The PDK used here is IHP SG13G2 with a modified .lib file: the timing, capacitance and power values were changed, while the .lef, .gds and wire RC files are unchanged. All results below are for the modified .lib, and differ from what the original PDK gives.

===== src/rtl/img_rsz_frm_arb_pkg.sv =====
// ============================================================================
// Package  : ImgRszPkg
// Purpose  : Shared image-resizer types and widths, plus the frame arbiter
//            FSM state encoding.
// Revision : 1.0  initial release
// ============================================================================
`default_nettype none

package ImgRszPkg;

    localparam int IMG_WIDTH_IDX_W    = 10;
    localparam int IMG_HEIGHT_IDX_W   = 10;
    localparam int PXL_PRIM_COLOR_W   = 8;
    localparam int PXL_PRIM_COLOR_NUM = 3;

    typedef logic [PXL_PRIM_COLOR_NUM-1:0][PXL_PRIM_COLOR_W-1:0] FcRszPxlData_t;

    typedef enum logic [1:0] {
        ARB_IDLE  = 2'd0,
        ARB_RUN   = 2'd1,
        ARB_DRAIN = 2'd2
    } ImgRszArbSt_t;

endpackage

`default_nettype wire


===== src/rtl/img_rsz_rr_pick.sv =====
// ============================================================================
// Module   : img_rsz_rr_pick
// Purpose  : Combinational round-robin picker. Searches requests starting at
//            (lastIdx+1) mod SRC_NUM and reports the first one found.
// Revision : 1.0  initial release
// ============================================================================
`default_nettype none

module img_rsz_rr_pick #(
    parameter int SRC_NUM = 2,
    parameter int IDX_W   = 1
) (
    input  logic [SRC_NUM-1:0] req,
    input  logic [IDX_W-1:0]   lastIdx,
    output logic [IDX_W-1:0]   winIdx,
    output logic               found
);

    logic [IDX_W-1:0] w_cand;

    // Walk offsets from farthest to nearest so the nearest requester wins
    always_comb begin
        winIdx = '0;
        found  = 1'b0;
        w_cand = '0;
        for (int i = SRC_NUM; i >= 1; i--) begin
            w_cand = IDX_W'((int'(lastIdx) + i) % SRC_NUM);
            if (req[w_cand]) begin
                winIdx = w_cand;
                found  = 1'b1;
            end
        end
    end

endmodule

`default_nettype wire


===== src/rtl/img_rsz_frm_arb.sv =====
// ============================================================================
// Module   : img_rsz_frm_arb
// Purpose  : Frame-granular round-robin arbiter feeding one image resizer from
//            SRC_NUM pixel streams. Ownership is held for a whole frame and
//            released when the resizer reports completion.
// Options  : IMG_RSZ_FRM_ARB_STAT_EN adds per-source completed-frame counters.
// Revision : 1.0  initial release
// ============================================================================
`default_nettype none

module img_rsz_frm_arb
    import ImgRszPkg::*;
#(
    parameter int SRC_NUM = 2,
    parameter int CNT_W   = 16
) (
    input  logic                                                            Clk,
    input  logic                                                            Reset,
    input  logic [SRC_NUM-1:0][IMG_WIDTH_IDX_W-1:0]                         SrcImgWidth,
    input  logic [SRC_NUM-1:0][IMG_HEIGHT_IDX_W-1:0]                        SrcImgHeight,
    input  logic [SRC_NUM-1:0][PXL_PRIM_COLOR_NUM-1:0][PXL_PRIM_COLOR_W-1:0] SrcPxlData,
    input  logic [SRC_NUM-1:0][IMG_WIDTH_IDX_W-1:0]                         SrcPxlX,
    input  logic [SRC_NUM-1:0][IMG_HEIGHT_IDX_W-1:0]                        SrcPxlY,
    input  logic [SRC_NUM-1:0]                                              SrcPxlVld,
    output logic [SRC_NUM-1:0]                                              SrcPxlRdy,
    output logic [IMG_WIDTH_IDX_W-1:0]                                      ImgWidth,
    output logic [IMG_HEIGHT_IDX_W-1:0]                                     ImgHeight,
    output logic [PXL_PRIM_COLOR_NUM-1:0][PXL_PRIM_COLOR_W-1:0]             PxlData,
    output logic [IMG_WIDTH_IDX_W-1:0]                                      PxlX,
    output logic [IMG_HEIGHT_IDX_W-1:0]                                     PxlY,
    output logic                                                            PxlVld,
    input  logic                                                            PxlRdy,
    input  logic                                                            RszImgComp,
    output logic [SRC_NUM-1:0]                                              Gnt,
    output logic                                                            Busy
`ifdef IMG_RSZ_FRM_ARB_STAT_EN
    ,
    output logic [SRC_NUM-1:0][CNT_W-1:0]                                   FrmCnt
`endif
);

    localparam int GNT_W = (SRC_NUM > 1) ? $clog2(SRC_NUM) : 1;

    ImgRszArbSt_t                r_state;
    ImgRszArbSt_t                w_nxtState;
    logic [GNT_W-1:0]            r_gntIdx;
    logic [GNT_W-1:0]            r_lastIdx;
    logic [GNT_W-1:0]            w_winIdx;
    logic                        w_found;
    logic [IMG_WIDTH_IDX_W-1:0]  r_hCnt;
    logic [IMG_HEIGHT_IDX_W-1:0] r_vCnt;
    logic [IMG_WIDTH_IDX_W-1:0]  r_imgWidth;
    logic [IMG_HEIGHT_IDX_W-1:0] r_imgHeight;
    logic                        w_beat;
    logic                        w_hLast;
    logic                        w_vLast;
    FcRszPxlData_t               w_ownPxl;

    img_rsz_rr_pick #(
        .SRC_NUM (SRC_NUM),
        .IDX_W   (GNT_W)
    ) u_pick (
        .req     (SrcPxlVld),
        .lastIdx (r_lastIdx),
        .winIdx  (w_winIdx),
        .found   (w_found)
    );

    assign w_beat  = (r_state == ARB_RUN) & SrcPxlVld[r_gntIdx] & PxlRdy;
    assign w_hLast = (r_hCnt == r_imgWidth  - IMG_WIDTH_IDX_W'(1));
    assign w_vLast = (r_vCnt == r_imgHeight - IMG_HEIGHT_IDX_W'(1));

    // Payload always follows the registered owner; validity is gated below
    assign w_ownPxl  = SrcPxlData[r_gntIdx];
    assign PxlData   = w_ownPxl;
    assign PxlX      = SrcPxlX[r_gntIdx];
    assign PxlY      = SrcPxlY[r_gntIdx];
    assign ImgWidth  = r_imgWidth;
    assign ImgHeight = r_imgHeight;

    // State register
    always_ff @(posedge Clk) begin
        if (Reset) begin
            r_state <= ARB_IDLE;
        end else begin
            r_state <= w_nxtState;
        end
    end

    // Next-state and handshake/grant outputs; everything is forced low in reset
    always_comb begin
        w_nxtState = r_state;
        Gnt        = '0;
        Busy       = 1'b0;
        PxlVld     = 1'b0;
        SrcPxlRdy  = '0;
        case (r_state)
            ARB_IDLE: begin
                if (w_found) begin
                    w_nxtState = ARB_RUN;
                end
            end
            ARB_RUN: begin
                if (RszImgComp) begin
                    w_nxtState = ARB_IDLE;
                end else if (w_beat && w_hLast && w_vLast) begin
                    w_nxtState = ARB_DRAIN;
                end
            end
            ARB_DRAIN: begin
                if (RszImgComp) begin
                    w_nxtState = ARB_IDLE;
                end
            end
            default: w_nxtState = ARB_IDLE;
        endcase
        if (!Reset && (r_state != ARB_IDLE)) begin
            Busy          = 1'b1;
            Gnt[r_gntIdx] = 1'b1;
            if (r_state == ARB_RUN) begin
                PxlVld              = SrcPxlVld[r_gntIdx];
                SrcPxlRdy[r_gntIdx] = PxlRdy;
            end
        end
    end

    // Grant capture, frame geometry latch, beat counters and last-owner memory
    always_ff @(posedge Clk) begin
        if (Reset) begin
            r_gntIdx    <= '0;
            r_lastIdx   <= GNT_W'(SRC_NUM - 1);
            r_hCnt      <= '0;
            r_vCnt      <= '0;
            r_imgWidth  <= '1;
            r_imgHeight <= '1;
        end else begin
            if ((r_state == ARB_IDLE) && w_found) begin
                r_gntIdx    <= w_winIdx;
                r_imgWidth  <= SrcImgWidth[w_winIdx];
                r_imgHeight <= SrcImgHeight[w_winIdx];
                r_hCnt      <= '0;
                r_vCnt      <= '0;
            end else if (w_beat) begin
                if (w_hLast) begin
                    r_hCnt <= '0;
                    r_vCnt <= r_vCnt + IMG_HEIGHT_IDX_W'(1);
                end else begin
                    r_hCnt <= r_hCnt + IMG_WIDTH_IDX_W'(1);
                end
            end
            if ((r_state != ARB_IDLE) && RszImgComp) begin
                r_lastIdx <= r_gntIdx;
            end
        end
    end

`ifdef IMG_RSZ_FRM_ARB_STAT_EN
    // Completed-frame counters; aborted frames never reach DRAIN so never count
    always_ff @(posedge Clk) begin
        if (Reset) begin
            FrmCnt <= '0;
        end else if ((r_state == ARB_DRAIN) && RszImgComp) begin
            FrmCnt[r_gntIdx] <= FrmCnt[r_gntIdx] + CNT_W'(1);
        end
    end
`endif

endmodule

`default_nettype wire


===== config.mk =====
export PLATFORM = ihp-sg13g2
export DESIGN_NAME = img_rsz_frm_arb
export DESIGN_NICKNAME = d
export VERILOG_FILES = /design/src/rtl/img_rsz_frm_arb_pkg.sv /design/src/rtl/img_rsz_rr_pick.sv /design/src/rtl/img_rsz_frm_arb.sv
export SDC_FILE = /design/constraint.sdc
export NUM_CORES = 1
export LEC_CHECK = 0
export BUFFER_PORTS_ARGS = -buffer_cell sg13g2_buf_2
export CORE_ASPECT_RATIO = 2
export CORE_MARGIN = 30
export CORE_UTILIZATION = 52
export DETAILED_ROUTE_END_ITERATION = 16
export LIB_FILES = /design/modified/sg13g2_stdcell_typ_1p20V_25C.lib
export PLACE_DENSITY = 0.88
export SLEW_MARGIN = 30
export SYNTH_ARGS = -nofsm -noshare
export SYNTH_HDL_FRONTEND = slang
export SYNTH_SLANG_ARGS = --single-unit

===== constraint.sdc =====
create_clock -name Clk -period 3.5 [get_ports Clk]
set_input_delay 0.7 -clock Clk [delete_from_list [all_inputs] [get_ports Clk]]
set_output_delay 0.7 -clock Clk [all_outputs]
set_load 0.1 [all_outputs]

===== ihp-sg13g2_excerpts/config.mk =====
# From ihp-sg13g2/config.mk (excerpt)
# A value set with ?= is a default, which the design's own settings replace.
export DONT_USE_CELLS += \
sg13g2_lgcp_1 \
sg13g2_sighold \
sg13g2_slgcp_1 \
sg13g2_dfrbp_2
export MIN_ROUTING_LAYER    ?= Metal2
export MAX_ROUTING_LAYER    ?= Metal5

===== ihp-sg13g2_excerpts/tech.lef =====
# From ihp-sg13g2/lef/sg13g2_tech.lef (excerpt)
LAYER Metal1
  TYPE ROUTING ;
  DIRECTION HORIZONTAL ;
  PITCH 0.42 ;
  WIDTH 0.16 ;
END Metal1
LAYER Metal2
  TYPE ROUTING ;
  DIRECTION VERTICAL ;
  PITCH 0.48 ;
  WIDTH 0.20 ;
END Metal2
LAYER Metal3
  TYPE ROUTING ;
  DIRECTION HORIZONTAL ;
  PITCH 0.42 ;
  WIDTH 0.20 ;
END Metal3
LAYER Metal4
  TYPE ROUTING ;
  DIRECTION VERTICAL ;
  PITCH 0.48 ;
  WIDTH 0.20 ;
END Metal4
LAYER Metal5
  TYPE ROUTING ;
  DIRECTION HORIZONTAL ;
  PITCH 0.42 ;
  WIDTH 0.20 ;
END Metal5
# From ihp-sg13g2/lef/sg13g2_stdcell.lef (excerpt)
SITE CoreSite
  CLASS CORE ;
  SIZE 0.48 BY 3.78 ;
END CoreSite

===== ihp-sg13g2_excerpts/setRC.tcl =====
# From ihp-sg13g2/setRC.tcl (excerpt)
# kohm/um and pF/um, for estimates until the routed wires are extracted.
set_layer_rc -layer Metal2 -resistance 2.53519E-03 -capacitance 1.69121E-04
set_layer_rc -layer Metal3 -resistance 1.54329E-03 -capacitance 1.82832E-04
set_layer_rc -layer Metal4 -resistance 6.31424E-04 -capacitance 1.66454E-04
set_layer_rc -layer Metal5 -resistance 6.84051E-04 -capacitance 8.57431E-05
set_wire_rc -signal -resistance 2.07259E-03 -capacitance 1.73072E-04
set_wire_rc -clock -resistance 2.48603E-03 -capacitance 1.44812E-04

===== ihp-sg13g2_excerpts/modified/cells.lib =====
/* modified .lib: these are not the original PDK's values */
/* Excerpt of the modified library that the flow read. It holds, for a selection of cell families,
   the type with the most instances after synthesis of the first run. It also covers part of the
   worst setup path after layout of the first run. Some of that path's arcs have their delay table,
   with only the index points near the path's slews and loads. Where several tables fit an arc's
   edges, the slowest sets its delay; tables that set no delay on this path are left out. The other
   tables are samples, cut to their first index points. Other cells, attributes and tables are
   omitted. */
/* /design/modified/sg13g2_stdcell_typ_1p20V_25C.lib (modified) */
library (sg13g2_stdcell_typ_1p20V_25C) {
  delay_model : table_lookup;
  capacitive_load_unit (1,pf);
  leakage_power_unit : "1pW";
  time_unit : "1ns";
  voltage_unit : "1V";
  nom_voltage : 1.2;
  power_lut_template (POWER_7x7ds1) {
    variable_1 : input_transition_time;
    variable_2 : total_output_net_capacitance;
  }
  lu_table_template (TIMING_DELAY_7x7ds1) {
    variable_1 : input_net_transition;
    variable_2 : total_output_net_capacitance;
  }
  power_lut_template (passive_POWER_7x1ds1) {
    variable_1 : input_transition_time;
  }
  cell (sg13g2_a21oi_1) {
    area : 9.072;
    cell_leakage_power : 185.453;
    pin (Y) {
      direction : "output";
      function : "!((A1*A2)+B1)";
      timing () {
        related_pin : "A1";
        timing_sense : negative_unate;
        timing_type : combinational;
        cell_rise (TIMING_DELAY_7x7ds1) {
          index_1 ("0.0186, 0.0966, 0.174");
          index_2 ("0.001, 0.0234, 0.039");
          values ( \
            "0.0497248, 0.189425, 0.28486", \
            "0.0770067, 0.223832, 0.319716", \
            "0.0919408, 0.252759, 0.349864" \
          );
        }
      }
    }
    pin (A1) {
      direction : "input";
      capacitance : 0.00265225;
      rise_capacitance : 0.00262761;
      fall_capacitance : 0.00267689;
    }
    pin (A2) {
      direction : "input";
      capacitance : 0.00268355;
      rise_capacitance : 0.00272432;
      fall_capacitance : 0.00264278;
    }
    pin (B1) {
      direction : "input";
      capacitance : 0.0025329;
      rise_capacitance : 0.00259494;
      fall_capacitance : 0.00247086;
    }
  }
  cell (sg13g2_and2_1) {
    area : 9.072;
    cell_leakage_power : 132.106;
    pin (X) {
      direction : "output";
      function : "(A*B)";
      timing () {
        related_pin : "A";
        timing_sense : positive_unate;
        timing_type : combinational;
        cell_rise (TIMING_DELAY_7x7ds1) {
          index_1 ("0.0186, 0.0966");
          index_2 ("0.001, 0.0234, 0.039");
          values ( \
            "0.102761, 0.209377, 0.277117", \
            "0.152655, 0.26078, 0.328402" \
          );
        }
      }
    }
    pin (A) {
      direction : "input";
      capacitance : 0.00216118;
      rise_capacitance : 0.00216271;
      fall_capacitance : 0.00215963;
    }
    pin (B) {
      direction : "input";
      capacitance : 0.0021557;
      rise_capacitance : 0.00220107;
      fall_capacitance : 0.00211033;
    }
  }
  cell (sg13g2_buf_1) {
    area : 7.2576;
    cell_leakage_power : 138.999;
    pin (X) {
      direction : "output";
      function : "A";
      timing () {
        related_pin : "A";
        timing_sense : positive_unate;
        timing_type : combinational;
        cell_rise (TIMING_DELAY_7x7ds1) {
          index_1 ("0.0966, 0.174, 0.3294, 0.6408");
          index_2 ("0.0234, 0.039, 0.0648");
          values ( \
            "0.18952, 0.244951, 0.336156", \
            "0.216889, 0.272216, 0.363574", \
            "0.257434, 0.312656, 0.403602", \
            "0.31624, 0.370989, 0.461819" \
          );
        }
      }
    }
    pin (A) {
      direction : "input";
      capacitance : 0.00194652;
      rise_capacitance : 0.00197175;
      fall_capacitance : 0.00192128;
    }
  }
  cell (sg13g2_buf_2) {
    area : 9.072;
    pin (X) {
      direction : "output";
      function : "A";
      timing () {
        related_pin : "A";
        timing_sense : positive_unate;
        timing_type : combinational;
        cell_fall (TIMING_DELAY_7x7ds1) {
          index_1 ("0.0186, 0.0966");
          index_2 ("0.078, 0.1296, 0.216");
          values ( \
            "0.200287, 0.273285, 0.395068", \
            "0.248122, 0.321076, 0.442821" \
          );
        }
      }
    }
    pin (A) {
      direction : "input";
      capacitance : 0.00225256;
      rise_capacitance : 0.00229018;
      fall_capacitance : 0.00221495;
    }
  }
  cell (sg13g2_dfrbpq_1) {
    area : 48.9888;
    cell_leakage_power : 413.518;
    pin (Q) {
      direction : "output";
      function : "IQ";
      timing () {
        related_pin : "CLK";
        timing_sense : non_unate;
        timing_type : rising_edge;
        cell_rise (TIMING_DELAY_7x7ds1) {
          index_1 ("0.0186, 0.0966");
          index_2 ("0.001, 0.0234, 0.039, 0.0648");
          values ( \
            "0.134428, 0.190538, 0.22779, 0.289598", \
            "0.166739, 0.223344, 0.260695, 0.322196" \
          );
        }
      }
    }
    pin (CLK) {
      direction : "input";
      capacitance : 0.00246502;
      rise_capacitance : 0.00264272;
      fall_capacitance : 0.00225769;
      internal_power () {
        rise_power (passive_POWER_7x1ds1) {
          index_1 ("0.0186, 0.0966, 0.174");
          values ( \
            "0.0082851, 0.00799537, 0.00801517" \
          );
        }
      }
    }
    pin (D) {
      direction : "input";
      capacitance : 0.00126346;
      rise_capacitance : 0.00125448;
      fall_capacitance : 0.00127245;
    }
    pin (RESET_B) {
      direction : "input";
      capacitance : 0.00452713;
      rise_capacitance : 0.00453597;
      fall_capacitance : 0.00451976;
    }
    ff (IQ,IQN) {
      clear : "RESET_B'";
      clocked_on : "CLK";
      next_state : "D";
    }
  }
  cell (sg13g2_inv_1) {
    area : 5.4432;
    cell_leakage_power : 56.0728;
    pin (Y) {
      direction : "output";
      function : "!(A)";
      timing () {
        related_pin : "A";
        timing_sense : negative_unate;
        timing_type : combinational;
        cell_rise (TIMING_DELAY_7x7ds1) {
          index_1 ("0.0186, 0.0966, 0.174");
          index_2 ("0.001, 0.0234");
          values ( \
            "0.0185082, 0.0764072", \
            "0.0358501, 0.114641", \
            "0.0445134, 0.144927" \
          );
        }
      }
    }
    pin (A) {
      direction : "input";
      capacitance : 0.00249468;
      rise_capacitance : 0.0025397;
      fall_capacitance : 0.00244967;
    }
  }
  cell (sg13g2_mux2_1) {
    area : 18.144;
    cell_leakage_power : 241.412;
    pin (X) {
      direction : "output";
      function : "(!S*A0)+(S*A1)";
      timing () {
        related_pin : "S";
        timing_sense : negative_unate;
        timing_type : combinational;
        when : "(A0 * !A1)";
        cell_fall (TIMING_DELAY_7x7ds1) {
          index_1 ("0.0966, 0.174, 0.3294");
          index_2 ("0.001, 0.0234");
          values ( \
            "0.192631, 0.266557", \
            "0.216458, 0.290251", \
            "0.250636, 0.324535" \
          );
        }
      }
      internal_power () {
        related_pin : "S";
        rise_power (POWER_7x7ds1) {
          index_1 ("0.0186, 0.0966, 0.174");
          index_2 ("0.001, 0.0234");
          values ( \
            "0.00526453, 0.00548527", \
            "0.00521155, 0.0054211", \
            "0.00519345, 0.00536194" \
          );
        }
      }
    }
    pin (A0) {
      direction : "input";
      capacitance : 0.00305861;
      rise_capacitance : 0.00310531;
      fall_capacitance : 0.00301189;
    }
    pin (A1) {
      direction : "input";
      capacitance : 0.00317307;
      rise_capacitance : 0.00321959;
      fall_capacitance : 0.00312655;
    }
    pin (S) {
      direction : "input";
      capacitance : 0.00555534;
      rise_capacitance : 0.00560625;
      fall_capacitance : 0.00550443;
    }
  }
  cell (sg13g2_nand2_1) {
    area : 7.2576;
    cell_leakage_power : 134.055;
    pin (Y) {
      direction : "output";
      function : "!(A*B)";
      timing () {
        related_pin : "A";
        timing_sense : negative_unate;
        timing_type : combinational;
        cell_rise (TIMING_DELAY_7x7ds1) {
          index_1 ("0.0186, 0.0966, 0.174");
          index_2 ("0.001, 0.0234, 0.039");
          values ( \
            "0.0311237, 0.118999, 0.178232", \
            "0.0598767, 0.177433, 0.238779", \
            "0.0742256, 0.223732, 0.292405" \
          );
        }
      }
    }
    pin (A) {
      direction : "input";
      capacitance : 0.00245304;
      rise_capacitance : 0.00248849;
      fall_capacitance : 0.00241759;
    }
    pin (B) {
      direction : "input";
      capacitance : 0.0025314;
      rise_capacitance : 0.00263163;
      fall_capacitance : 0.00243117;
    }
  }
  cell (sg13g2_nor2_1) {
    area : 7.2576;
    cell_leakage_power : 113.605;
    pin (Y) {
      direction : "output";
      function : "!(A+B)";
      timing () {
        related_pin : "A";
        timing_sense : negative_unate;
        timing_type : combinational;
        cell_rise (TIMING_DELAY_7x7ds1) {
          index_1 ("0.0186, 0.0966");
          index_2 ("0.001, 0.0234");
          values ( \
            "0.039431, 0.162542", \
            "0.061674, 0.191798" \
          );
        }
      }
    }
    pin (A) {
      direction : "input";
      capacitance : 0.00282783;
      rise_capacitance : 0.00280133;
      fall_capacitance : 0.00285434;
    }
    pin (B) {
      direction : "input";
      capacitance : 0.00271473;
      rise_capacitance : 0.00278328;
      fall_capacitance : 0.00264617;
    }
  }
  cell (sg13g2_o21ai_1) {
    area : 9.072;
    cell_leakage_power : 167.165;
    pin (Y) {
      direction : "output";
      function : "!((A1+A2)*B1)";
      timing () {
        related_pin : "A1";
        timing_sense : negative_unate;
        timing_type : combinational;
        cell_rise (TIMING_DELAY_7x7ds1) {
          index_1 ("0.0186, 0.0966, 0.174");
          index_2 ("0.001, 0.0234");
          values ( \
            "0.0875624, 0.292951", \
            "0.124906, 0.335402", \
            "0.149188, 0.371732" \
          );
        }
      }
      internal_power () {
        related_pin : "B1";
        rise_power (POWER_7x7ds1) {
          index_1 ("0.0186, 0.0966");
          index_2 ("0.001, 0.0234, 0.039");
          values ( \
            "0.00148448, 0.00193465, 0.00192797", \
            "0.00135005, 0.00172776, 0.00176192" \
          );
        }
      }
    }
    pin (A1) {
      direction : "input";
      capacitance : 0.00364127;
      rise_capacitance : 0.00374131;
      fall_capacitance : 0.00354123;
    }
    pin (A2) {
      direction : "input";
      capacitance : 0.00360785;
      rise_capacitance : 0.00380974;
      fall_capacitance : 0.00340595;
    }
    pin (B1) {
      direction : "input";
      capacitance : 0.0034664;
      rise_capacitance : 0.00356359;
      fall_capacitance : 0.00336921;
    }
  }
  cell (sg13g2_or2_1) {
    area : 9.072;
    cell_leakage_power : 94.2139;
    pin (X) {
      direction : "output";
      function : "(A+B)";
      timing () {
        related_pin : "A";
        timing_sense : positive_unate;
        timing_type : combinational;
        cell_rise (TIMING_DELAY_7x7ds1) {
          index_1 ("0.0186, 0.0966, 0.174");
          index_2 ("0.001, 0.0234, 0.039");
          values ( \
            "0.0636944, 0.138245, 0.187325", \
            "0.105689, 0.180832, 0.229971", \
            "0.132772, 0.208896, 0.257989" \
          );
        }
      }
    }
    pin (A) {
      direction : "input";
      capacitance : 0.00281437;
      rise_capacitance : 0.0028036;
      fall_capacitance : 0.00282514;
    }
    pin (B) {
      direction : "input";
      capacitance : 0.00261872;
      rise_capacitance : 0.00267781;
      fall_capacitance : 0.00255961;
    }
  }
  cell (sg13g2_tiehi) {
    area : 7.2576;
    cell_leakage_power : 56.3241;
    pin (L_HI) {
      direction : "output";
      function : "1";
    }
  }
  cell (sg13g2_xor2_1) {
    area : 14.5152;
    cell_leakage_power : 242.11;
    pin (X) {
      direction : "output";
      function : "(A^B)";
      timing () {
        related_pin : "A";
        timing_sense : non_unate;
        timing_type : combinational;
        cell_rise (TIMING_DELAY_7x7ds1) {
          index_1 ("0.0186, 0.0966");
          index_2 ("0.001, 0.0234");
          values ( \
            "0.0939619, 0.305067", \
            "0.139743, 0.358027" \
          );
        }
      }
    }
    pin (A) {
      direction : "input";
      capacitance : 0.00563036;
      rise_capacitance : 0.00569738;
      fall_capacitance : 0.00556334;
    }
    pin (B) {
      direction : "input";
      capacitance : 0.0050329;
      rise_capacitance : 0.00511243;
      fall_capacitance : 0.00495336;
    }
  }
}

# results with the modified .lib
# Yosys cells after proc, flatten, opt, wreduce, memory -nomap -nowiden
# Cells that the tools add are included.
[totals]
ff_bits = 44
[classes]
eq_ne = 7
magnitude_cmp = 5
reduce_logical = 12
bitwise_logic = 3
add_sub_neg = 6
n_mux = 34
[op_table]
columns = ["operator", "count"]
rows = [
  ["$mux 10", 9],
  ["$mux 24", 2],
  ["$add 10x1->10 const B", 2],
  ["$eq 10x10->1", 2],
  ["$sub 10x1->10 const B", 2],
  ["$mux 1", 14],
  ["$mux 2", 7],
  ["$lt 1x2->1 const B", 4],
  ["$logic_and 1x1->1", 6],
  ["$pmux 2 s3", 1],
  ["$ne 2x2->1 const B", 2],
  ["$ne 3x2->1 const B", 1],
  ["$reduce_and 3->1", 1],
  ["$add 1x1->1 const B", 2],
  ["$and 1x1->1", 2],
  ["$and 2x2->2", 1],
  ["$eq 2x1->1 const B", 1],
  ["$eq 2x2->1 const B", 1],
  ["$logic_not 2->1", 1],
  ["$reduce_and 2->1", 1],
  ["$reduce_bool 2->1", 1],
  ["$reduce_or 2->1", 1],
  ["$demux 1 s1", 1],
  ["$ge 1x1->1 const B", 1],
  ["$logic_not 1->1", 1],
]

# Longest topological paths before layout
# Gate-level depths: netlist of the first run.
[depth]
depth_word = 9
mapped_depth = 11

# Modules after synthesis
# Synthesis of the first run repeated with hierarchy kept, for this count alone.
[unflattened]
cells_unflattened = 415
area_unflattened_um2 = 6308.6
[modules_own_cells]
columns = ["module", "cells_each", "area_per_inst_um2", "n_inst", "seq_area_each_um2"]
rows = [
  ["img_rsz_frm_arb", 412, 6285.0, 1, 2155.5],
  ["img_rsz_rr_pick", 3, 23.6, 1, 0.0],
]

# Worst setup path after synthesis of the first run
# No wires, ideal clock.
[synth_path]
path_type = "input to output"
start = "in Reset"
end = "out Gnt[1]"
stages = 3
arrival_ns = 2.239
path_buffers = 1
path_slack_ns = 0.561
path_cell_list = "buf_1 -> nor2_1 -> and2_1"
[synth_between]
elab_chain_cells = 3
[synth_rtl]
columns = ["item", "line_no", "text"]
rows = [
  ["from (decl)", "img_rsz_frm_arb.sv:18", "input logic Reset,"],
  ["$logic_not 1->1", "img_rsz_frm_arb.sv:117", "if (!Reset && (r_state != ARB_IDLE)) begin"],
  ["$logic_and 1x1->1", "img_rsz_frm_arb.sv:117", ""],
  ["$mux 2", "img_rsz_frm_arb.sv:117", ""],
  ["to (decl)", "img_rsz_frm_arb.sv:34", "output logic [SRC_NUM-1:0] Gnt,"],
]
# No other way between the ends.

# Worst setup path in the final report of the first run
[layout_path]
start = "reg r_gntIdx"
end = "out PxlX[9]"
[layout_between]
elab_chain_cells = 2
[layout_rtl]
columns = ["item", "line_no", "text"]
rows = [
  ["from (decl)", "img_rsz_frm_arb.sv:46", "logic [GNT_W-1:0] r_gntIdx;"],
  ["from (signal assigned)", "img_rsz_frm_arb.sv:138", "r_gntIdx <= w_winIdx;"],
  ["$mux 10 (not written as such) (2 in a row)", "img_rsz_frm_arb.sv:76", "assign PxlX = SrcPxlX[r_gntIdx];"],
  ["to (decl)", "img_rsz_frm_arb.sv:29", "output logic [IMG_WIDTH_IDX_W-1:0] PxlX,"],
]
# No other way between the ends. The select of a mux whose other input is x is not followed.

# Use of the excerpt's cells after synthesis of the first run
[synth_cells_by_type]
columns = ["cell", "count", "area_um2"]
rows = [
  ["mux2_1", 54, 979.8],
  ["dfrbpq_1", 44, 2155.5],
  ["o21ai_1", 43, 390.1],
  ["nor2_1", 34, 246.8],
  ["buf_1", 27, 196.0],
  ["nand2_1", 26, 188.7],
  ["or2_1", 22, 199.6],
  ["xor2_1", 16, 232.2],
  ["a21oi_1", 14, 127.0],
  ["inv_1", 10, 54.4],
  ["and2_1", 9, 81.6],
  ["buf_2", 2, 18.1],
  ["tiehi", 1, 7.3],
  ["other types (22)", 113, 1382.5],
  ["all cells", 415, 6259.6],
]

# Cell delays on the worst setup path of the routed design of the first run
# Loads are pin plus wire capacitance. Wire resistance can move a delay away from a plain table lookup.
[layout_path_start]
path_type = "register to output"
launch_clk_at_ns = 0.2179
[layout_path_arcs]
columns = ["cell", "pins", "edge_in_out", "wire_delay_in_ns", "in_slew_ns", "fanout", "output_load_pF", "cell_delay_ns", "out_arrival_ns"]
rows = [
  ["dfrbpq_1", "CLK -> Q", "rise -> rise", 0.0000, 0.0343, 8, 0.0318, 0.2169, 0.4348],
  ["buf_1", "A -> X", "rise -> rise", 0.0001, 0.1157, 7, 0.0414, 0.2599, 0.6947],
  ["buf_1", "A -> X", "rise -> rise", 0.0005, 0.2208, 5, 0.0313, 0.2570, 0.9522],
  ["buf_1", "A -> X", "rise -> rise", 0.0003, 0.1704, 8, 0.0600, 0.3449, 1.2974],
  ["mux2_1", "S -> X", "rise -> fall", 0.0002, 0.3156, 1, 0.0028, 0.2536, 1.5512],
  ["buf_2", "A -> X", "fall -> fall", 0.0000, 0.0386, 1, 0.1144, 0.2602, 1.8114],
]
[layout_path_end]
arrival_ns = 1.8167
t_required_ns = 2.8000
path_slack_ns = 0.9833

# results with the modified .lib
==> metrics.md, run 1 <==
| Metric | Value |
|---|---|
| Outcome | `finished, final reports clean` |
| Setup ws final | `slightly below 1000 ps` |
| Fin area | `around 8400 um2` |
| Maximum VDD drop | `~1.1 mV` |
| Avg Cell Area, Syn | `15.1 um2` |
| Ys flop type | `dfrbpq_1` |
| Ys Warns | `1` |
| CTS tree | `built` |
| CP Cell Sequence | `buf_1 > buf_1 > buf_1 > mux2_1 > buf_2` |
| Most common cell after layout, fill and taps aside | `buf_2` |
| Seq cells post-synth | `44` |
| Metal3 WL | `roughly 7600 um` |
| Ant diodes | `0` |
| Vias | `~3800` |
| Tap Cells | `0` |
| Number of global-route vias before repair | `roughly 3500` |
| Final max-slew violation count | `0` |
| DR vias/cell | `5.81` |
| Gr usage total | `about a tenth` |
| Cell Area, Placed | `8160 um2` |
| Final period utilization | `71.9%` |
| Die width | `roughly 140 um` |
| Clock Latency Late Sink | `around 220 ps` |
| Final wirelength | `22100 um` |
| Die H | `about 220 um` |
| Setup CP Type | `flip-flop to output port` |
| Metal4 wire length | `1710 um` |
| Commonest cells after routing, fill and taps aside | `buf_2, mux2_1, dfrbpq_1, tiehi, o21ai_1` |
| Initial DRC count | `around 260` |
| Antenna violations before repair | `0` |
| Max-fanout violation count | `0` |
| Total grt overflow | `0` |
| Detailed Routing Iterations Pass 1 | `5` |
| Max Clk Rate | `397 MHz` |
| Largest net degree at the start of global routing | `9` |
| Slowest stage delay, CP | `340 ps` |
| HPWL Detailed | `20000 um` |
| Final Hold Viols | `0` |
| DRC Markers | `0` |
| Setup Skew | `~2.7 ps` |
| CTS max path bufs | `2` |
| Final Wtd Congestion | `between 0.7 and 0.8` |
| Boundary pin count | `slightly above 200` |
| Routed length on Metal2 | `approximately 13000 um` |
| Post-CTS setup buffer count | `0` |
| Slew @ Worst Pin | `around 470 ps` |
| Die area | `between 20000 and 30000 um2` |
| Minimum clock period | `roughly 2500 ps` |
| Core ar. | `around 12000 um2` |
| Worst Path Max Fanout | `8` |
| Worst path required time | `between 2000 and 3000 ps` |
| Startpoint Class | `flip-flop` |
| Starting Density | `between 50% and 60%` |
| CP dominant cell by count | `buf_1` |
| Fillers | `approximately 580` |
| Setup crit end kind | `output port` |
| First-pass GRT wire length | `30300 um` |
| Mapped cell area | `6260 um2` |
| Post-DRT Antenna Nets | `0` |
| Place WS | `1040 ps` |
| Worst hold path class | `flip-flop to flip-flop` |
| H-tree Lvls | `3` |
| Post-synthesis instance total | `a little over 400` |
| Arrival time of the worst setup path | `around 1800 ps` |
| Setup TNS | `0 ps` |
| CTS Sinks | `44` |
| Clk root buf | `buf_8` |
| DR WL/cell | `33.5 um` |
| Leak Pwr | `about 270 nW` |
| Worst path slowest cell | `buf_1` |
| Max-Cap Viols | `0` |
| Final setup violating endpoints | `0` |
| Max_slew headroom | `81.2%` |
| Sequential fraction of the synthesis area | `34.4%` |
| Cts-stage hold buffer count | `0` |
| Unrepaired setup endpoints after global routing | `no` |
| Clock slew at reported path FFs | `about 30 ps` |
| Layout area overhead | `34.1%` |
| # rows | `40` |
| Port Buf Inserts | `around 200` |
| CTS buffer count | `9` |
| Yosys cell types | `35` |
| Cts repair resizes | `0` |
| Share of cells above drive strength 1 | `about 33%` |
| Layout net count | `around 790` |
| Pwr dens | `145 nW/um2` |
## area by class of cell
class | count | area (um2) | area share, %
timing repair buffer | 229 | 2030 | 24.2
clock buffer | 9 | 212 | 2.53
sequential | 44 | 2160 | 25.7
clock inverter | 4 | 21.8 | 0.259
tie | 44 | 319 | 3.80
inverter | 10 | 54.4 | 0.648
multi-input combinational | 320 | 3600 | 42.9
## report_power, final
| group | internal, mW | switching, mW |
|---|---|---|
| sequential | 0.517 | 0.0237 |
| combinational | 0.0966 | 0.341 |
| clock | 0.119 | 0.115 |
| total | 0.733 | 0.480 |
## registers in the layout, indices dropped and copies added (netlist names)
register / cells
ImgHeight: 10
ImgWidth: 10
r_gntIdx: 1
r_hCnt: 10
r_lastIdx: 1
r_state: 2
r_vCnt: 10
## per-stage QoR
step	utilization, %	hold WS [ps]	total power [mW]	instances
5_1_grt	71.8	347	1.26	660
3_5_place_dp	69.8	312	0.983	647
6_report	71.8	324	1.21	660
3_3_place_gp	69.8	294	0.974	647
2_1_floorplan	-	278	0.874	458
4_1_cts	71.8	323	1.22	660
## worst max-delay path, delay by kind of cell (launching register included)
kind	cells	cell delay [ps]
buffers and inverters	4	1120
flip-flops	1	220
multiplexers	1	250
## cells in the mapped netlist (3+ instances only)
cell | number | area, um2
mux2_1 | 54 | 980
dfrbpq_1 | 44 | 2160
o21ai_1 | 43 | 390
nor2_1 | 34 | 247
buf_1 | 27 | 196
nand2_1 | 26 | 189
nand2b_1 | 23 | 209
or2_1 | 22 | 200
xor2_1 | 16 | 232
xnor2_1 | 15 | 218
a21oi_1 | 14 | 127
nand3_1 | 13 | 118
inv_1 | 10 | 54.4
and2_1 | 9 | 81.6
nand4_1 | 8 | 87.1
nor2b_1 | 8 | 72.6
nor3_1 | 8 | 72.6
buf_4 | 6 | 87.1
and3_1 | 4 | 50.8
buf_8 | 4 | 94.3
nand3b_1 | 4 | 50.8
a21o_1 | 3 | 38.1
a22oi_1 | 3 | 32.5
## cell families after synthesis
kind of cell | count (synthesis) | synth area share, %
and+or+nand+nor | 169 | 24.4
muxes | 56 | 16.3
buffers and inverters | 50 | 7.91
other | 1 | 0.116
xor gates and xnor gates | 31 | 7.19
DFF | 44 | 34.4
AOI/OAI and AO/OA | 64 | 9.62
## path summary, 6_finish.rpt
kind | depth (start not counted) | slack, ps | endpoint | startpoint
worst max-delay path | 5 | 980 | PxlX[9] | r_gntIdx
worst min-delay path | 2 | 320 | r_state[1] | r_state[1]
worst max register to register | 8 | 1300 | r_hCnt[7] | ImgWidth[0]
worst min register to register | 2 | 320 | r_state[1] | r_state[1]
## layer usage
metal	up-vias	part of all wire (%)	track usage, %
Metal3	195	35	12.0
Metal1	1882	-	-
Metal4	2	7.7	1.35
Metal5	-	0.018	0
Metal2	1754	58	28.6
Power figures use the tool's default switching activity.
==> inputs of run 2 (changes only) <==
--- a/config.mk
+++ b/config.mk
@@ -8,10 +8,10 @@
 export BUFFER_PORTS_ARGS = -buffer_cell sg13g2_buf_2
 export CORE_ASPECT_RATIO = 2
 export CORE_MARGIN = 30
-export CORE_UTILIZATION = 52
+export CORE_UTILIZATION = 48
 export DETAILED_ROUTE_END_ITERATION = 16
 export LIB_FILES = /design/modified/sg13g2_stdcell_typ_1p20V_25C.lib
-export PLACE_DENSITY = 0.88
+export PLACE_DENSITY = 0.82
 export SLEW_MARGIN = 30
 export SYNTH_ARGS = -nofsm -noshare
 export SYNTH_HDL_FRONTEND = slang
==> constraint.sdc (replaced) <==
create_clock -name Clk -period 2.4 [get_ports Clk]
set_input_delay 0.48 -clock Clk [delete_from_list [all_inputs] [get_ports Clk]]
set_output_delay 0.48 -clock Clk [all_outputs]
set_load 0.1 [all_outputs]
# results with the modified .lib
==> run 2 against run 1 <==
Flip-flop and latch count stayed put. Final cell count is 0.45% higher. Combinational power rose by 46%. Largest cell class unchanged. Register-to-register slack got worse by 960 ps. Via count fell by 0.26%. Non-clock buffer count increased by 3. Hold slack worse by 8.2 ps. Sequential share of layout area is 0.088 points lower. Clock-buffer cell count did not move. Routed wire length increased by 0.53%. Largest power group unchanged. Power up 47%. Core utilization is 5.7 points lower.
==> metrics.md, run 2 (synthesis results as in run 1) <==
| Metric | Value |
|---|---|
| CP Cell Sequence | `buf_1 > buf_1 > buf_1 > mux2_1 > buf_2` |
| CTS Sinks | `44` |
| Fillers | `a little under 700` |
| Post-DRT Antenna Nets | `0` |
| Min-Delay Endpoint | `r_vCnt[9]` |
| Detailed Routing Iterations Pass 1 | `4` |
| Setup Skew | `around 4.8 ps` |
| Seq. cell area | `2160 um2` |
| Worst r2r src | `ImgWidth[0]` |
| Clock slew at reported path FFs | `roughly 40 ps` |
| Slowest stage delay, CP | `around 280 ps` |
| Most common cell after layout, fill and taps aside | `buf_2` |
| Ant diodes | `0` |
| CTS max path bufs | `2` |
| Startpoint Class | `flip-flop` |
| Starting Density | `between 40% and 50%` |
| Outcome | `finished, final reports clean` |
| Port Buf Inserts | `between 200 and 250` |
| Setup TNS | `0 ps` |
| Clock Latency Late Sink | `approximately 220 ps` |
| Antenna violations before repair | `0` |
| Slew @ Worst Pin | `around 320 ps` |
| Hold path start | `r_vCnt[9]` |
| Cell count after placement | `650` |
| Max_slew headroom | `87.1%` |
| # rows | `between 40 and 50` |
| Pwr dens | `roughly 210 nW/um2` |
| Fin Hold WS | `316 ps` |
| Final setup violating endpoints | `0` |
| Final max-slew violation count | `0` |
| Worst path slowest cell | `buf_1` |
| Minimum clock period | `around 2300 ps` |
| Setup CP Type | `flip-flop to output port` |
| Post-Layout Cell Count | `about 660` |
| Die H | `about 220 um` |
| H-tree Lvls | `3` |
| Max-Cap Viols | `0` |
| Gr usage total | `9.48%` |
| Initial DRC count | `about 230` |
| Final wirelength | `between 20000 and 25000 um` |
| Maximum VDD drop | `1.90 mV` |
| Worst path required time | `between 1500 and 2000 ps` |
| Die width | `141 um` |
| CTS buffer count | `9` |
| Cts repair resizes | `0` |
| Total grt overflow | `0` |
| HPWL Detailed | `roughly 20000 um` |
| Hold path cells | `2` |
| Max-fanout violation count | `0` |
| First-pass GRT wire length | `30600 um` |
| Area of the multi-input gates | `about 3600 um2` |
| Worst Path Max Fanout | `8` |
| Cts-stage hold buffer count | `0` |
| Die area | `about 31000 um2` |
| CP dominant cell by count | `buf_1` |
| Final Hold Viols | `0` |
| Share of cells above drive strength 1 | `between 30% and 40%` |
| DR WL/cell | `between 30 and 40 um` |
| Final period utilization | `around 95%` |
| Clk root buf | `buf_8` |
| Layout net count | `about 800` |
| Tap Cells | `0` |
| Arrival time of the worst setup path | `roughly 1800 ps` |
| Commonest cells after routing, fill and taps aside | `buf_2, mux2_1, dfrbpq_1, tiehi, o21ai_1` |
| Setup crit end kind | `output port` |
| Layout area overhead | `34.6%` |
| Fin area | `8420 um2` |
| Unrepaired setup endpoints after global routing | `no` |
| Worst R2R End | `r_hCnt[9]` |
| Largest net degree at the start of global routing | `9` |
| DR vias/cell | `approximately 5.8` |
| DRC Markers | `0` |
| Max Clk Rate | `between 400 and 500 MHz` |
| CTS tree | `built` |
| Number of global-route vias before repair | `~3500` |
| Final Wtd Congestion | `between 0.7 and 0.8` |
| Boundary pin count | `approximately 200` |
| Worst hold path class | `flip-flop to flip-flop` |
| Vias | `approximately 3800` |
| R2R Setup Slk | `340 ps` |
| Reg2reg path depth | `8` |
| Core ar. | `between 10000 and 15000 um2` |
| Leak Pwr | `328 nW` |
| Post-CTS setup buffer count | `0` |
| Cell Area, Placed | `just over 8000 um2` |
## run 2: cell types whose count changed in the layout (fill, tap and decap cells not counted)
| cell | before | now |
|---|---|---|
| and2_1 | 9 | 8 |
| and2_2 | 0 | 1 |
| buf_2 | 203 | 206 |
## run 2: power breakdown
| group | internal [mW] | switching [mW] |
|---|---|---|
| logic | 0.142 | 0.498 |
| registers | 0.754 | 0.0345 |
| clock network | 0.174 | 0.178 |
| total | 1.07 | 0.710 |
## run 2: worst max path at each step
stage                             from  depth (start not counted)  slack [ps]        end
final                         r_gntIdx                          5         120    PxlX[5]
after global routing          r_gntIdx                          5           7    PxlX[5]
after CTS                     r_gntIdx                          5         110    PxlY[2]
after detailed placement  SrcPxlVld[0]                          9         280  r_hCnt[9]
after global placement    SrcPxlVld[0]                          9         330  r_hCnt[9]
after floorplan                  Reset                          3          30     Gnt[1]
## run 2: final cells by class
| cell class | count | share of cell area [%] |
|---|---|---|
| multi-input cells | 320 | 42.8 |
| flip-flops and latches | 44 | 25.6 |
| repair buffers | 232 | 24.4 |
| tie cells | 44 | 3.79 |
| clock buffers | 9 | 2.52 |
| inverters | 10 | 0.646 |
| clock inverters | 4 | 0.258 |
## run 2: routing by layer
layer / global-route usage (%) / vias to the layer above / routed length, um
Metal5: 0 / - / 0
Metal4: 0.664 / 0 / 1060
Metal3: 12.0 / 152 / 8320
Metal1: - / 1887 / -
Metal2: 27.0 / 1784 / 12800
## run 2: metrics by stage
step,utilization (%),worst slack [ps],power [mW]
after floorplan,-,28.2,1.27
after detailed placement,64.4,278,1.43
after global placement,64.4,329,1.42
final,66.2,123,1.78
after global routing,66.2,6.61,1.86
after CTS,66.2,107,1.79
## run 2: worst max-delay path, delay by kind of cell, from the launching register on
family	cells	cell delay (ps)
muxes	1	230
buffers and inverters	4	1090
DFF	1	250
==> inputs of run 3 (changes only) <==
--- a/config.mk
+++ b/config.mk
@@ -15,4 +15,5 @@
 export SLEW_MARGIN = 30
 export SYNTH_ARGS = -nofsm -noshare
 export SYNTH_HDL_FRONTEND = slang
+export SYNTH_HIERARCHICAL = 1
 export SYNTH_SLANG_ARGS = --single-unit
# results with the modified .lib
==> run 3 against run 2 <==
First-iteration DRC count is 5.2% higher. Sequential power hardly changed. Final area is 2.2% higher. Critical path depth is 1 lower. Die area is 0.51% higher. Clock skew hardly changed. Global-route usage is 0.77 points lower. Hold slack better by 23 ps. Final cell count is 1.2% higher. Clock power hardly changed. Clock-buffer cell count stayed put. Largest power group unchanged. Setup slack better by 260 ps.
==> metrics.md, run 3 <==
| Metric | Value |
|---|---|
| Outcome | `finished, final reports clean` |
| CTS Sinks | `44` |
| Core ar. | `about 13000 um2` |
| HPWL Detailed | `18200 um` |
| Die H | `222 um` |
| First-pass GRT wire length | `between 20000 and 30000 um` |
| Worst Path Max Fanout | `8` |
| Post-DRT Antenna Nets | `0` |
| H-tree Lvls | `3` |
| Cts-stage hold buffer count | `0` |
| Max Clk Rate | `slightly below 500 MHz` |
| Leak Pwr | `approximately 320 nW` |
| Ys Warns | `4` |
| Starting Density | `~49%` |
| Clock slew at reported path FFs | `approximately 40 ps` |
| Seq. cell area | `approximately 2200 um2` |
| Fin Hold WS | `between 300 and 400 ps` |
| Die area | `around 31000 um2` |
| WP buf/inv | `3` |
| Max-Cap Viols | `0` |
| Fin area | `between 8000 and 9000 um2` |
| Yosys cell types | `32` |
| Min-Delay Endpoint | `r_state[1]` |
| CTS buffer count | `9` |
| Number of global-route vias before repair | `approximately 3600` |
| Largest area contributor in the synthesized netlist | `dfrbpq_1` |
| R2R Setup Slk | `between 400 and 500 ps` |
| Setup TNS | `0 ps` |
| Layout area overhead | `36.5%` |
| Worst path slowest cell | `buf_1` |
| Pwr dens | `204 nW/um2` |
| CTS tree | `built` |
| DR WL/cell | `around 30 um` |
| Unrepaired setup endpoints after global routing | `no` |
| Finished Core Util | `between 60% and 70%` |
| Final max-slew violation count | `0` |
| Cell with the most instances after synthesis | `mux2_1` |
| # rows | `42` |
| Final Wtd Congestion | `roughly 0.69` |
| Final wirelength | `20500 um` |
| Ys flop type | `dfrbpq_1` |
| Layout net count | `roughly 800` |
| Port Buf Inserts | `203` |
| Setup crit end kind | `output port` |
| Tap Cells | `0` |
| Total grt overflow | `0` |
| Seq cells post-synth | `44` |
| Largest net degree at the start of global routing | `9` |
| Mapped cell area | `6310 um2` |
| Setup ws final | `between 300 and 400 ps` |
| Most common cell after layout, fill and taps aside | `buf_2` |
| Arrival time of the worst setup path | `between 1500 and 2000 ps` |
| Fillers | `slightly below 700` |
| Antenna violations before repair | `0` |
| Final Hold Viols | `0` |
| Post-synthesis instance total | `415` |
| Commonest cells after routing, fill and taps aside | `buf_2, mux2_1, nand2b_1` |
| Setup Skew | `approximately 4.4 ps` |
| Max_slew headroom | `around four fifths` |
| CP Cell Sequence | `buf_1 > buf_1 > mux2_1 > buf_2` |
| Cell Area, Placed | `~8400 um2` |
| Synth top area share | `between 30% and 40%` |
| Most instantiated cells after synthesis | `mux2_1, nand2b_1, dfrbpq_1, nor2_1, o21ai_1` |
| Reg2reg path depth | `8` |
| Hold path cells | `2` |
| CP dominant cell by count | `buf_1` |
| DRC Markers | `0` |
| Top Family by Delay on Critical Path | `buffers and inverters` |
| Top cells by area, synth | `dfrbpq_1, mux2_1, nand2b_1` |
| Place WS | `267 ps` |
| Worst r2r src | `ImgWidth[0]` |
| Boundary pin count | `between 200 and 250` |
| Hold path start | `r_state[1]` |
| Worst hold path class | `flip-flop to flip-flop` |
| Ant diodes | `0` |
| Maximum VDD drop | `roughly 3.0 mV` |
| Area of the multi-input gates | `~3800 um2` |
| Cts repair resizes | `0` |
| Setup CP Type | `flip-flop to output port` |
| Sequential fraction of the synthesis area | `between 30% and 40%` |
| Die width | `141 um` |
| Final period utilization | `between 80% and 90%` |
| Final setup violating endpoints | `0` |
| Initial DRC count | `approximately 250` |
| Slew @ Worst Pin | `~460 ps` |
| Gr usage total | `8.71%` |
| Startpoint Class | `flip-flop` |
| Minimum clock period | `roughly 2000 ps` |
| Worst path required time | `approximately 1900 ps` |
| Detailed Routing Iterations Pass 1 | `4` |
| Max-fanout violation count | `0` |
| DR vias/cell | `about 5.5` |
| Worst R2R End | `r_vCnt[9]` |
| Share of cells above drive strength 1 | `between 30% and 40%` |
| Slowest stage delay, CP | `approximately 320 ps` |
| CTS max path bufs | `2` |
| Avg Cell Area, Syn | `roughly 15 um2` |
| Clk root buf | `buf_8` |
| Post-CTS setup buffer count | `0` |
| Vias | `3663` |
| Clock Latency Late Sink | `between 200 and 250 ps` |
## run 3: changes by cell type after synthesis, moves of 12 or more
| cell | change |
|---|---|
| or2_1 | -18 |
| nand2b_1 | +22 |
| a21oi_1 | +12 |
| o21ai_1 | -15 |
| nand2_1 | -16 |
## run 3: cells by family (layout without fill, tap and decap cells)
family	after synthesis	count (layout)	synth area share, %
multiplexers	65	65	18.7
AO/OA/AOI/OAI	57	57	8.40
other	1	44	0.115
XOR/XNOR	23	23	5.29
flip-flops	44	44	34.2
AND/OR/NAND/NOR	182	182	27.4
buffers and inverters	43	256	5.90
## run 3: power breakdown
| part | switching, mW | internal, mW |
|---|---|---|
| clock network | 0.180 | 0.174 |
| registers | 0.0299 | 0.755 |
| logic | 0.482 | 0.137 |
## run 3: through the flow
stage          cells  total power, mW
2_1_floorplan    458             1.25
3_3_place_gp     658             1.40
3_5_place_dp     658             1.41
4_1_cts          671             1.77
5_1_grt          671             1.83
6_report         671             1.76
## run 3: worst max-delay path by stage
stage / depth (start not counted) / slack [ps] / end / startpoint
final: 4 / 380 / PxlData[17] / r_gntIdx
after detailed placement: 8 / 270 / r_hCnt[6] / SrcPxlVld[0]
after CTS: 4 / 360 / PxlData[17] / r_gntIdx
after global placement: 8 / 380 / r_hCnt[2] / SrcPxlVld[0]
after global routing: 4 / 270 / PxlY[0] / r_gntIdx
after floorplan: 3 / 40 / Gnt[1] / Reset
## run 3: worst min-delay path, cell delays in order (launching register included)
cell,delay (ps)
dfrbpq_1,170
nand3b_1,80
o21ai_1,60
## run 3: layout make-up
| class | instances | area share, % |
|---|---|---|
| multi-input combinational | 327 | 43.9 |
| sequential | 44 | 25.0 |
| inverter | 6 | 0.379 |
| clock buffer | 9 | 2.47 |
| tie | 44 | 3.71 |
| clock inverter | 4 | 0.253 |
| timing repair buffer | 237 | 24.3 |
## run 3: metal layers
layer   vias up  wire length (um)  global-route usage, %
Metal1     1925                 -                      -
Metal2     1644             12700                   26.0
Metal3       94              7190                   10.6
Metal4        0               578                      0
Metal5        -                 0                      0
